`src/rtl/mem_port_arbiter.sv`:
```
// Shares one single-ported unified memory between fetch (IF) and load/store (MEM); 2 cycles min req->valid.
// Requesters hold req until their *_valid pulse; memory backpressures via mem_ready while mem_* stay stable.
module mem_port_arbiter #(
  parameter int XLEN         = 32,
  parameter int ADDR_W       = 32,
  parameter int STARVE_LIMIT = 4,
  parameter int CNT_W        = 3
) (
  input  logic                clk,
  input  logic                rst,
  input  logic                i_req,
  input  logic [ADDR_W-1:0]   i_addr,
  input  logic                flush_f,
  output logic                i_valid,
  output logic [XLEN-1:0]     i_rdata,
  input  logic                d_req,
  input  logic                d_we,
  input  logic [XLEN/8-1:0]   d_be,
  input  logic [ADDR_W-1:0]   d_addr,
  input  logic [XLEN-1:0]     d_wdata,
  output logic                d_valid,
  output logic [XLEN-1:0]     d_rdata,
  output logic                mem_req,
  output logic                mem_we,
  output logic [XLEN/8-1:0]   mem_be,
  output logic [ADDR_W-1:0]   mem_addr,
  output logic [XLEN-1:0]     mem_wdata,
  input  logic                mem_ready,
  input  logic [XLEN-1:0]     mem_rdata,
  output logic                stall_f,
  output logic                stall_m
);

  typedef enum logic [1:0] {IDLE, BUSY_I, BUSY_D} state_t;

  localparam logic [CNT_W-1:0] LIMIT = CNT_W'(STARVE_LIMIT);

  state_t           state, state_nxt;
  logic [CNT_W-1:0] starve_cnt;
  logic             flushed;
  logic             i_act, d_act, i_contend, grant_d, grant_i;

  // A requester whose completion pulse is out this cycle is still holding req; ignore it.
  assign i_act     = i_req & ~i_valid;
  assign d_act     = d_req & ~d_valid;
  assign i_contend = i_act & ~flush_f;
  assign grant_d   = (state == IDLE) & d_act & ~(i_contend & (starve_cnt == LIMIT));
  assign grant_i   = (state == IDLE) & ~grant_d & i_contend;

  assign stall_f = i_req & ~i_valid;
  assign stall_m = d_req & ~d_valid;

  always_comb begin
    state_nxt = state;
    case (state)
      IDLE: begin
        if (grant_d)      state_nxt = BUSY_D;
        else if (grant_i) state_nxt = BUSY_I;
      end
      BUSY_I, BUSY_D: begin
        if (mem_ready) state_nxt = IDLE;
      end
      default: state_nxt = IDLE;
    endcase
  end

  always_ff @(posedge clk) begin
    if (rst) begin
      state      <= IDLE;
      starve_cnt <= '0;
      flushed    <= 1'b0;
      mem_req    <= 1'b0;
      mem_we     <= 1'b0;
      mem_be     <= '0;
      mem_addr   <= '0;
      mem_wdata  <= '0;
      i_valid    <= 1'b0;
      d_valid    <= 1'b0;
      i_rdata    <= '0;
      d_rdata    <= '0;
    end else begin
      state   <= state_nxt;
      i_valid <= 1'b0;
      d_valid <= 1'b0;
      case (state)
        IDLE: begin
          if (grant_d) begin
            mem_req   <= 1'b1;
            mem_we    <= d_we;
            mem_be    <= d_be;
            mem_addr  <= d_addr;
            mem_wdata <= d_wdata;
            if (i_contend && (starve_cnt != LIMIT)) starve_cnt <= starve_cnt + CNT_W'(1);
          end else if (grant_i) begin
            mem_req    <= 1'b1;
            mem_we     <= 1'b0;
            mem_be     <= '1;
            mem_addr   <= i_addr;
            mem_wdata  <= '0;
            starve_cnt <= '0;
            flushed    <= 1'b0;
          end
        end
        BUSY_I: begin
          if (mem_ready) begin
            mem_req <= 1'b0;
            flushed <= 1'b0;
            // A redirect seen at any point during the access discards its result.
            if (!(flushed || flush_f)) begin
              i_valid <= 1'b1;
              i_rdata <= mem_rdata;
            end
          end else if (flush_f) begin
            flushed <= 1'b1;
          end
        end
        BUSY_D: begin
          if (mem_ready) begin
            mem_req <= 1'b0;
            d_valid <= 1'b1;
            if (!mem_we) d_rdata <= mem_rdata;
          end
        end
        default: mem_req <= 1'b0;
      endcase
    end
  end

endmodule
```
`config.mk`:
```
export PLATFORM = asap7
export DESIGN_NAME = mem_port_arbiter
export DESIGN_NICKNAME = d
export VERILOG_FILES = /design/src/rtl/mem_port_arbiter.sv
export SDC_FILE = /design/constraint.sdc
export NUM_CORES = 1
export LEC_CHECK = 0
export ABC_AREA = 1
export BUFFER_PORTS_ARGS = -buffer_cell BUFx2_ASAP7_75t_R
export CORE_UTILIZATION = 55
export CORNER = TC
export CTS_BUF_LIST = BUFx16f_ASAP7_75t_R
export DETAILED_ROUTE_END_ITERATION = 7
export PLACE_DENSITY = 0.87
export SLEW_MARGIN = 20
export SYNTH_ARGS = -nofsm -noshare
export SYNTH_HDL_FRONTEND = slang
export SYNTH_SLANG_ARGS = --single-unit
```
`constraint.sdc`:
```
# times in ps, capacitances in fF
create_clock -name clk -period 550 [get_ports clk]
set_clock_uncertainty 15 [all_clocks]
set_input_delay 110 -clock clk [delete_from_list [all_inputs] [get_ports clk]]
set_output_delay 110 -clock clk [all_outputs]
set_load 2 [all_outputs]
```
==> summary.txt, run 1 <==
Synth Cell Area - 99.4 um2
Final Hold Viols - 0
clock latency at the later pin of the worst-skew pair - 58 ps
share of the cycle needed by the critical path after routing - 0.673
Clk network pwr share - 0.436
number of inserted filler cells in the final layout - 825
simple-gate area share of the yosys netlist - 0.110
ranking of synthesized cells by area - DFFHQNx1, AOI21x1, INVx1
ratio of cells with drive above 1 in the final layout - 0.393
number of cells on the worst reg-to-reg path - 7
synthesized net count - 894
post-synthesis share of cell area spent on xor and xnor gates - 0.00323
cell at the slowest stage of the critical path - DFFHQNx1
final setup violating endpoints - 0
worst setup path startpoint - state[0]
CP Launch Type - register
CP Class - register to register
number of input and output port buffers inserted - 276
growth of design area from synthesis to finish - 25.7%
Post-Route Utilization - 0.705
vias in the first global route - 6,867
most used flip-flop cell after synthesis - DFFHQNx1
Clock Sink Count - 142
required time at the endpoint of the critical path - 578 ps
Top Ports - 277
Combinational Power Share - 0.203
main combinational cell family by area after synthesis - compound AO/OA/AOI/OAI gates
placeable core region - 177 um2
maximum cell stage delay along the critical path - 73 ps
global-route wire length before repair - 3320 um
reported leakage power - 111 nW
post-CTS setup buffer count - 0
number of rows in the core area - 49
cell type with the highest aggregate area in the netlist - DFFHQNx1
Max Cap Viol - 0
CTS root buffer - BUFx16f
crit end category - register
Final Routed Wirelength - 2060 um
area of the die - 238 um2
Worst Tran Pin Value - 249 ps
GRT Util Overall - 0.106
# resized after CTS - 0
Psw - 288 uW
Routed wire per std cell - 1.84 um
setup repair after global routing missed its margin - false
sequential standard cell area - 41.4 um2
switching power share of the total - 0.288
number of hold-repair buffers added at the cts stage - 0
clock-pin transition on the worst setup and hold timing paths - 12 ps
area share of the largest cell type after synthesis - 0.417
largest driver fanout on the critical path - 59
Synth Warn # - 1
share of the synthesized area in compound gates (AO/OA/AOI/OAI) - 0.313
total vias in the final route - 7,078
number of distinct standard cells referenced by the synthesized netlist - 27
Num CTS Buffers - 17
nets@finish - 1,146
detailed-route DRC error count - 0
final antenna diode count - 0
H-tree levels - 4
critical path, cell by cell - NAND2x2 > INVx2 > OAI21x1 > BUFx6f > BUFx24 > AO21x1 > AOI21x1
power density over the cells - 7990 nW/um2
Period minus WS final - 370 ps
number of nets still failing antenna checks after routing - 0
height of the die - 15.4 um
relative slew slack - 0.221
pins over their slew limit - 0
Async S/R FF share, synth - 0
buffers from clock root to sink, at most - 2
Int Pwr - 711 uW
Initial Util - 0.561
capturing element of the worst setup path - mem_addr[0]
setup_tns - 0 ps
launch instance of the worst register-to-register path - state[0]
register share of total power - 0.360
Peak Freq - 2700 MHz
maximum resistive drop on vdd - 3.79 mV
class of the tightest hold or removal check - register to register
number of synthesized register bits - 142
worst path arrival time - 398 ps
area of combinational cells with multiple inputs - 42.3 um2
Post-Synthesis Cells - 755
largest net degree at the start of global routing - 105
per-cell via count in the routed design - 6.33
flop-to-flop setup slack - 180 ps
sum of overflow across all layers after global routing - 0
end of the worst register-to-register path - mem_addr[0]
DPL Wire Length - 1540 um
clock tree from TritonCTS - built
number of detailed-routing iterations run before antenna repair - 4
horizontal extent of the die - 15.4 um
run status - finished, final reports clean
starting DRC count in detailed routing - 122
register area share after synthesis - 0.417
GPL Wtd Cong - 0.564
Adder-Cell Fraction of Synth Area - 0
synthesized area per cell - 0.132 um2
-- worst min path at each step --
stage               depth (start not counted)  slack [ps]   endpoint       from
global route                                1          48  mem_be[3]  mem_be[3]
detailed placement                          1          46  mem_be[0]  mem_be[0]
floorplan                                   1          44  mem_be[0]  mem_be[0]
CTS                                         1          47  mem_be[1]  mem_be[1]
finish                                      1          47  mem_be[3]  mem_be[3]
global placement                            1          46  mem_be[1]  mem_be[1]
-- registers in the layout, summed over array words and instances (netlist names) --
| register | count |
|---|---|
| starve_cnt | 3 |
| i_rdata | 32 |
| mem_be | 4 |
| mem_addr | 32 |
| mem_we | 1 |
| d_rdata | 32 |
| i_valid | 1 |
| d_valid | 1 |
| flushed | 1 |
| mem_req | 1 |
| state | 2 |
| mem_wdata | 32 |
-- through the flow --
step	total power, mW	instances	worst slack, ps	hold WS (ps)	instance area, um2
after floorplan	0.531	755	257	44.0	99.4
after global placement	0.568	1085	174	46.4	116
after detailed placement	0.569	1085	173	46.2	116
after CTS	1.00	1117	210	47.3	125
after global routing	1.02	1118	182	48.4	125
final	0.999	1118	180	46.9	125
-- worst max-delay path, delay by kind of cell (launching register included) --
kind,cells,cell delay (ps)
buffers and inverters,3,115
DFF,1,73
AOI/OAI and AO/OA,3,68
and+or+nand+nor,1,23
-- per-layer routing --
layer	routed length, um	global-route usage	vias up
M1	-	-	2868
M6	0	0	0
M2	727	0.226	3552
M5	116	0.0435	0
M7	0	0	-
M4	323	0.0708	140
M3	890	0.184	518
-- kinds of logic after synthesis --
family | after synthesis
flops | 142
buf+inv | 239
compound gates | 276
simple gates | 96
xor+xnor | 2
-- synth_stat cells (2+ instances only) --
library cell	count
AND2x2	3
AND3x1	6
AO21x1	64
AOI21x1	134
AOI221x1	4
AOI22x1	33
BUFx12f	14
BUFx2	17
BUFx3	10
BUFx4	2
BUFx4f	5
BUFx6f	5
DFFHQNx1	142
INVx1	181
INVx2	4
NAND2x1	25
NAND2x2	14
NOR2x1	19
NOR2x2	25
NOR3x1	2
OA21x2	35
OAI21x1	6
-- cell usage in the layout, fill, tap and decap left out --
cell / synthesis / final
INVx11: 1 / 1
AOI22x1: 33 / 33
OA21x2: 35 / 35
NOR2x1: 19 / 19
BUFx24: 0 / 1
BUFx3: 10 / 6
INVx6: 0 / 2
BUFx5: 0 / 1
OAI21x1: 6 / 6
NOR3x1: 2 / 2
AOI21x1: 134 / 134
INVx2: 4 / 5
BUFx16f: 0 / 22
AND3x1: 6 / 6
XNOR2x2: 1 / 1
INVx1: 181 / 182
XOR2x2: 1 / 1
NAND3x1: 1 / 1
NAND2x2: 14 / 14
AND2x2: 3 / 3
NOR2x2: 25 / 25
CKINVDCx6p67: 0 / 1
AOI221x1: 4 / 4
NAND2x1: 25 / 25
BUFx6f: 5 / 3
CKINVDCx5p33: 0 / 1
BUFx2: 17 / 275
OR3x1: 1 / 1
AO21x1: 64 / 64
INVx5: 0 / 3
DFFHQNx1: 142 / 142
INVx3: 0 / 1
-- cell type report --
type | count | share of cell area
Inverter | 186 | 0.0667
Clock buffer | 22 | 0.0565
Sequential cell | 142 | 0.331
Timing Repair Buffer | 286 | 0.173
Multi-Input combinational cell | 374 | 0.339
Clock inverter | 10 | 0.0111
Tap cell | 98 | 0.0229
-- power by group through the flow --
| stage | sequential [mW] | clock (mW) | combinational, mW |
|---|---|---|---|
| floorplan | 0.366 | 0 | 0.164 |
| global placement | 0.368 | 0 | 0.200 |
| detailed placement | 0.368 | 0 | 0.201 |
| CTS | 0.360 | 0.438 | 0.202 |
| global route | 0.361 | 0.448 | 0.213 |
| finish | 0.360 | 0.436 | 0.203 |
Power figures use the tool's default switching activity.
==> inputs of run 2 (changes only) <==
Settings changed: ABC_AREA 1 to 0, CORE_UTILIZATION 55 to 51, PLACE_DENSITY 0.87 to 0.82.
Clock period 550 ps to 390 ps, I/O delays scaled along.
==> run 2 against run 1 <==
Global-route usage shrank 0.094 points; non-clock buffer count rose by 2; first-iteration DRC count increased by 86%; combinational power increased by 40%; sequential power rose by 42%; die area grew 4.8%; critical path depth decreased by 1; flip-flop and latch count stayed put; area after synthesis is 2.2% lower; core utilization decreased by 3.7 points; hold slack worse by 18 ps; register-to-register slack got worse by 110 ps; largest power group unchanged; highest routed layer unchanged.
==> summary.txt, run 2 <==
run status - finished, final reports clean
number of detailed-routing iterations run before antenna repair - 3 (-1)
clock latency at the later pin of the worst-skew pair - 58 ps (about the same)
Max Cap Viol - 0 (unchanged)
CTS root buffer - BUFx16f
Worst Tran Pin Value - 152 ps (-97.5 ps)
number of distinct standard cells referenced by the synthesized netlist - 25 (-7.4%)
Period minus WS final - 320 ps (-49.8 ps)
Routed wire per std cell - 1.87 um (+1.5%)
setup_tns - 0 ps (unchanged)
number of hold-repair buffers added at the cts stage - 0 (unchanged)
clock tree from TritonCTS - built
relative slew slack - 0.525 (+0.305)
starting DRC count in detailed routing - 227 (+86%)
clock-pin transition on the worst setup and hold timing paths - 11 ps (about the same)
maximum cell stage delay along the critical path - 56 ps (-17 ps)
Synth Cell Area - 97.2 um2 (-2.2%)
Initial Util - 0.523 (-0.0378)
height of the die - 15.8 um (+2.4%)
final worst hold slack - 29.0 ps (-17.9 ps)
ranking of synthesized cells by area - DFFHQNx1, OA211x2, NAND2x1
worst path arrival time - 348 ps (-50 ps)
most common cell after layout, fill and taps aside - BUFx2
DP Cell Count - 1,114 (+2.7%)
DPL Wire Length - 1540 um (+0.20%)
nets@finish - 1,172 (+2.3%)
GRT Util Overall - 0.105 (-0.000943)
CP Class - register to register
placeable core region - 186 um2 (+4.9%)
final setup violating endpoints - 0 (unchanged)
area post-placement - 116 um2 (+0.14%)
final instance count without filler cells - 1,146 (+2.5%)
total power after layout - 1.39 mW (+40%)
most frequent cells in the layout - BUFx2, INVx1, DFFHQNx1, NAND2x1, OA211x2
crit end category - register
setup slack at placement - 59.6 ps (-113 ps)
growth of design area from synthesis to finish - 27.8%
sum of overflow across all layers after global routing - 0 (unchanged)
required time at the endpoint of the critical path - 418 ps (-160 ps)
global-route wire length before repair - 3400 um (+2.6%)
maximum resistive drop on vdd - 4.27 mV (+13%)
class of the tightest hold or removal check - primary input to register
# resized after CTS - 0 (unchanged)
finished layout cell area - 124 um2 (-0.55%)
Post-Synthesis Cells - 789 (+4.5%)
horizontal extent of the die - 15.8 um (+2.4%)
vias in the first global route - 7,115 (+3.6%)
final antenna diode count - 0 (unchanged)
CP Launch Type - register
area of the die - 250 um2 (+4.8%)
area share of the largest cell type after synthesis - 0.426 (+0.00918)
cell type with the highest aggregate area in the netlist - DFFHQNx1
synthesized net count - 928 (+3.8%)
detailed-route DRC error count - 0 (unchanged)
ratio of cells with drive above 1 in the final layout - 0.510 (+0.116)
pins over their slew limit - 0 (unchanged)
post-layout worst setup margin - 69.8 ps (-110 ps)
total vias in the final route - 7,420 (+4.8%)
synthesized area per cell - 0.123 um2 (-6.4%)
GPL Wtd Cong - 0.567 (+0.46%)
Num CTS Buffers - 17 (unchanged)
Top Ports - 277 (unchanged)
cell at the slowest stage of the critical path - DFFHQNx1
most used flip-flop cell after synthesis - DFFHQNx1
Final Hold Viols - 0 (unchanged)
power density over the cells - 11,200 nW/um2 (+40%)
Async S/R FF share, synth - 0 (unchanged)
buffers from clock root to sink, at most - 2 (unchanged)
buffering stage count on the worst path with inverters included - 2 (-1)
largest net degree at the start of global routing - 68 (-35%)
number of synthesized register bits - 142 (unchanged)
register area share after synthesis - 0.426 (+0.00918)
per-cell via count in the routed design - 6.47 (+2.3%)
reported leakage power - 118 nW (+6.0%)
most frequently used cell type in the post-synthesis netlist - INVx1
H-tree levels - 4 (unchanged)
number of rows in the core area - 50 (+2.0%)
Peak Freq - 3120 MHz (+16%)
setup repair after global routing missed its margin - false
number of nets still failing antenna checks after routing - 0 (unchanged)
Post-Route Utilization - 0.668 (-0.0368)
number of inserted filler cells in the final layout - 962 (+17%)
Final Routed Wirelength - 2140 um (+4.1%)
crit-path leading delay family - compound AO/OA/AOI/OAI gates
critical path, cell by cell - NAND2x1 > INVx2 > AND5x1 > BUFx10 > OA21x2 > OA211x2
post-CTS setup buffer count - 0 (unchanged)
ranking of synthesized cells by instance count - INVx1, DFFHQNx1, NAND2x1, OA211x2, OA21x2
share of the cycle needed by the critical path after routing - 0.821 (+0.148)
Clock Sink Count - 142 (unchanged)
largest driver fanout on the critical path - 65 (+10%)
number of input and output port buffers inserted - 276 (unchanged)
Synth Warn # - 1 (unchanged)
run 2: cell types whose count changed in the layout (fill, tap and decap cells not counted), sizes merged, moves of 4 or more:
cell | before | now
OA21 | 35 | 69
NAND2 | 39 | 101
AO21 | 64 | 1
OR2 | 0 | 37
AND3 | 6 | 35
AOI21 | 134 | 3
AOI22 | 33 | 0
OA211 | 0 | 101
NOR2 | 44 | 36
AOI221 | 4 | 0
AND4 | 0 | 5
INV | 194 | 156
OAI21 | 6 | 35
run 2: final timing paths:
kind	to	depth (start not counted)	slack (ps)	from
worst max register to register	mem_addr[30]	6	70	i_valid
worst max-delay path	mem_addr[30]	6	70	i_valid
worst min-delay path	state[0]	2	29	rst
worst min register to register	mem_req	2	55	mem_req
run 2: layout make-up:
class / count / area [um2] / area share
clock buffers: 22 / 7.06 / 0.0568
flip-flops and latches: 142 / 41.4 / 0.333
clock inverters: 10 / 0.977 / 0.00786
well taps: 100 / 2.92 / 0.0235
multi-input cells: 437 / 43.7 / 0.352
inverters: 147 / 6.47 / 0.0521
repair buffers: 288 / 21.7 / 0.175
run 2: logic make-up (layout without fill, tap and decap cells):
family / Yosys count / count (layout) / share of synthesized area
xor+xnor: 1 / 1 / 0.00165
buf+inv: 210 / 467 / 0.124
flops: 142 / 142 / 0.426
simple gates: 226 / 226 / 0.206
compound gates: 210 / 210 / 0.242
run 2: power by group:
group | internal, mW | total [mW] | switching, mW
sequential | 0.492 | 0.511 | 0.0193
combinational | 0.146 | 0.285 | 0.139
clock | 0.394 | 0.598 | 0.204
run 2: layer usage:
metal / track usage / wire, um / vias to the layer above
M5: 0.0509 / 166 / 0
M1: - / - / 3034
M2: 0.231 / 785 / 3723
M4: 0.0533 / 286 / 154
M3: 0.185 / 904 / 509
M6: 0 / 0 / 0
M7: 0 / 0 / -
==> inputs of run 3 (changes only) <==
Settings changed: CORE_UTILIZATION 51 to 46, PLACE_DENSITY 0.82 to 0.78.
Clock period 390 ps to 280 ps, I/O delays scaled along.
==> run 3 against run 2 <==
Final area is 3.5% higher; global-route usage fell by 0.80 points; clock power up 32%; the flow now finishes with violations (negative setup slack); wire length rose by 2.1%; setup slack worse by 76 ps; sequential power up 39%; non-clock buffer count is 38 higher; sequential share of layout area decreased by 1.1 points; total power up 38%; register-to-register slack got worse by 76 ps; largest cell class unchanged; highest routed layer unchanged.
==> summary.txt, run 3 (synthesis results as in run 2) <==
vias in the first global route - 7,378 (+3.7%)
clock tree from TritonCTS - built
Combinational Power Share - 0.222 (+0.017)
height of the die - 16.5 um (+4.6%)
pins over their slew limit - 0 (unchanged)
Int Pwr - 1.41 mW (+37%)
number of stages on the worst hold path - 2 (unchanged)
clock latency at the later pin of the worst-skew pair - 58 ps (about the same)
horizontal extent of the die - 16.5 um (+4.6%)
Period minus WS final - 286 ps (-33.8 ps)
class of the tightest hold or removal check - primary input to register
GPL Wtd Cong - 0.565 (-0.30%)
placeable core region - 207 um2 (+11%)
number of inserted filler cells in the final layout - 1,073 (+12%)
share of the cycle needed by the critical path after routing - 1.02 (+0.202)
Max Cap Viol - 0 (unchanged)
Final Hold Viols - 0 (unchanged)
required time at the endpoint of the critical path - 308 ps (-110 ps)
H-tree levels - 4 (unchanged)
crit end category - register
largest net degree at the start of global routing - 66 (-2.9%)
total power after layout - 1.92 mW (+38%)
CP Class - register to register
Top Ports - 277 (unchanged)
growth of design area from synthesis to finish - 32.3%
register share of total power - 0.369 (+0.002)
finished layout cell area - 129 um2 (+3.5%)
number of rows in the core area - 53 (+6.0%)
most frequent cells in the layout - BUFx2, INVx1, DFFHQNx1, OA211x2, NAND2x1
DP Cell Count - 1,157 (+3.9%)
area of the die - 274 um2 (+9.5%)
area post-placement - 121 um2 (+3.7%)
global-route wire length before repair - 3520 um (+3.5%)
number of input and output port buffers inserted - 276 (unchanged)
per-cell via count in the routed design - 6.34 (-2.0%)
final worst hold slack - 7.56 ps (-21.4 ps)
sequential standard cell area - 41.4 um2 (unchanged)
CP Launch Type - register
sum of overflow across all layers after global routing - 0 (unchanged)
CTS root buffer - BUFx16f
number of cells on the worst reg-to-reg path - 6 (unchanged)
final antenna diode count - 0 (unchanged)
failing checks - negative setup slack
number of nets still failing antenna checks after routing - 0 (unchanged)
maximum resistive drop on vdd - 6.26 mV (+47%)
Clock Sink Count - 142 (unchanged)
Routed wire per std cell - 1.84 um (-1.6%)
post-layout worst setup margin - -6.43 ps (-76.2 ps)
area of combinational cells with multiple inputs - 43.9 um2 (+0.40%)
GRT Util Overall - 0.0967 (-0.00801)
Num CTS Buffers - 17 (unchanged)
setup repair after global routing missed its margin - true
starting DRC count in detailed routing - 178 (-22%)
switching power share of the total - 0.265 (+0.00572)
final instance count without filler cells - 1,189 (+3.8%)
Final Routed Wirelength - 2190 um (+2.1%)
setup_tns - -43.9 ps (-43.9 ps)
power density over the cells - 15,000 nW/um2 (+33%)
ratio of cells with drive above 1 in the final layout - 0.528 (+0.0186)
largest driver fanout on the critical path - 65 (unchanged)
run status - finished, violations left
relative slew slack - 0.687 (+0.162)
detailed-route DRC error count - 0 (unchanged)
Clk network pwr share - 0.409 (-0.020)
buffers from clock root to sink, at most - 2 (unchanged)
total vias in the final route - 7,544 (+1.7%)
number of hold-repair buffers added at the cts stage - 0 (unchanged)
Worst Tran Pin Value - 100 ps (-51.7 ps)
reported leakage power - 126 nW (+6.5%)
worst path arrival time - 314 ps (-34 ps)
Initial Util - 0.470 (-0.0536)
clock-pin transition on the worst setup and hold timing paths - 11 ps (about the same)
Peak Freq - 3490 MHz (+12%)
most common cell after layout, fill and taps aside - BUFx2
final setup violating endpoints - 18 (+18)
DPL Wire Length - 1670 um (+8.3%)
number of detailed-routing iterations run before antenna repair - 4 (+1)
nets@finish - 1,210 (+3.2%)
Psw - 511 uW (+41%)
[run 3: changes by cell type in the layout (fill, tap and decap cells not counted), sizes merged]
cell / change
BUF: +36
INV: +1
[run 3: area by class of cell]
type	instances	area share
multi-input combinational	437	0.341
sequential	142	0.322
timing repair buffer	326	0.204
inverter	147	0.0503
clock buffer	20	0.0499
tap	106	0.0240
clock inverter	11	0.00861
[run 3: power groups by stage]
stage,clock network [mW],logic [mW],registers [mW]
global placement,0,0.423,0.725
CTS,0.796,0.427,0.710
global route,0.814,0.448,0.712
floorplan,0,0.304,0.724
finish,0.788,0.427,0.710
detailed placement,0,0.425,0.725
[run 3: through the flow]
stage	utilization	setup slack, ps
finish	0.621	-6.43
global route	0.621	-6.32
CTS	0.618	0.524
detailed placement	0.582	-4.74
global placement	0.582	-3.05
floorplan	-	-7.06
[run 3: routing by layer]
layer  wire (um)  track usage
M6             0            0
M7             0            0
M4           298       0.0571
M5           126       0.0385
M3           921        0.165
M2           841        0.221
[run 3: critical path, stage by stage (launching register included)]
cell,delay [ps]
DFFHQNx1,53
BUFx3,25
INVx1,12
OR5x1,48
BUFx24,35
NAND2x1,23
OA211x2,30
[run 3: path summary, 6_finish.rpt]
| path | start | end | slack [ps] |
|---|---|---|---|
| setup / recovery | state[1] | i_rdata[28] | -6 |
| hold / removal | rst | state[1] | 8 |
| setup reg to reg | state[1] | i_rdata[28] | -6 |
| hold reg to reg | mem_req | mem_req | 53 |
[run 3: repair_timing]
item | 4_1_cts | 5_1_grt
resized for setup | 1 | 11
setup buffers | 0 | 1
pin swaps | 0 | 1
endpoints found under the hold margin | 0 | 0
setup endpoints to repair | 1 | 50
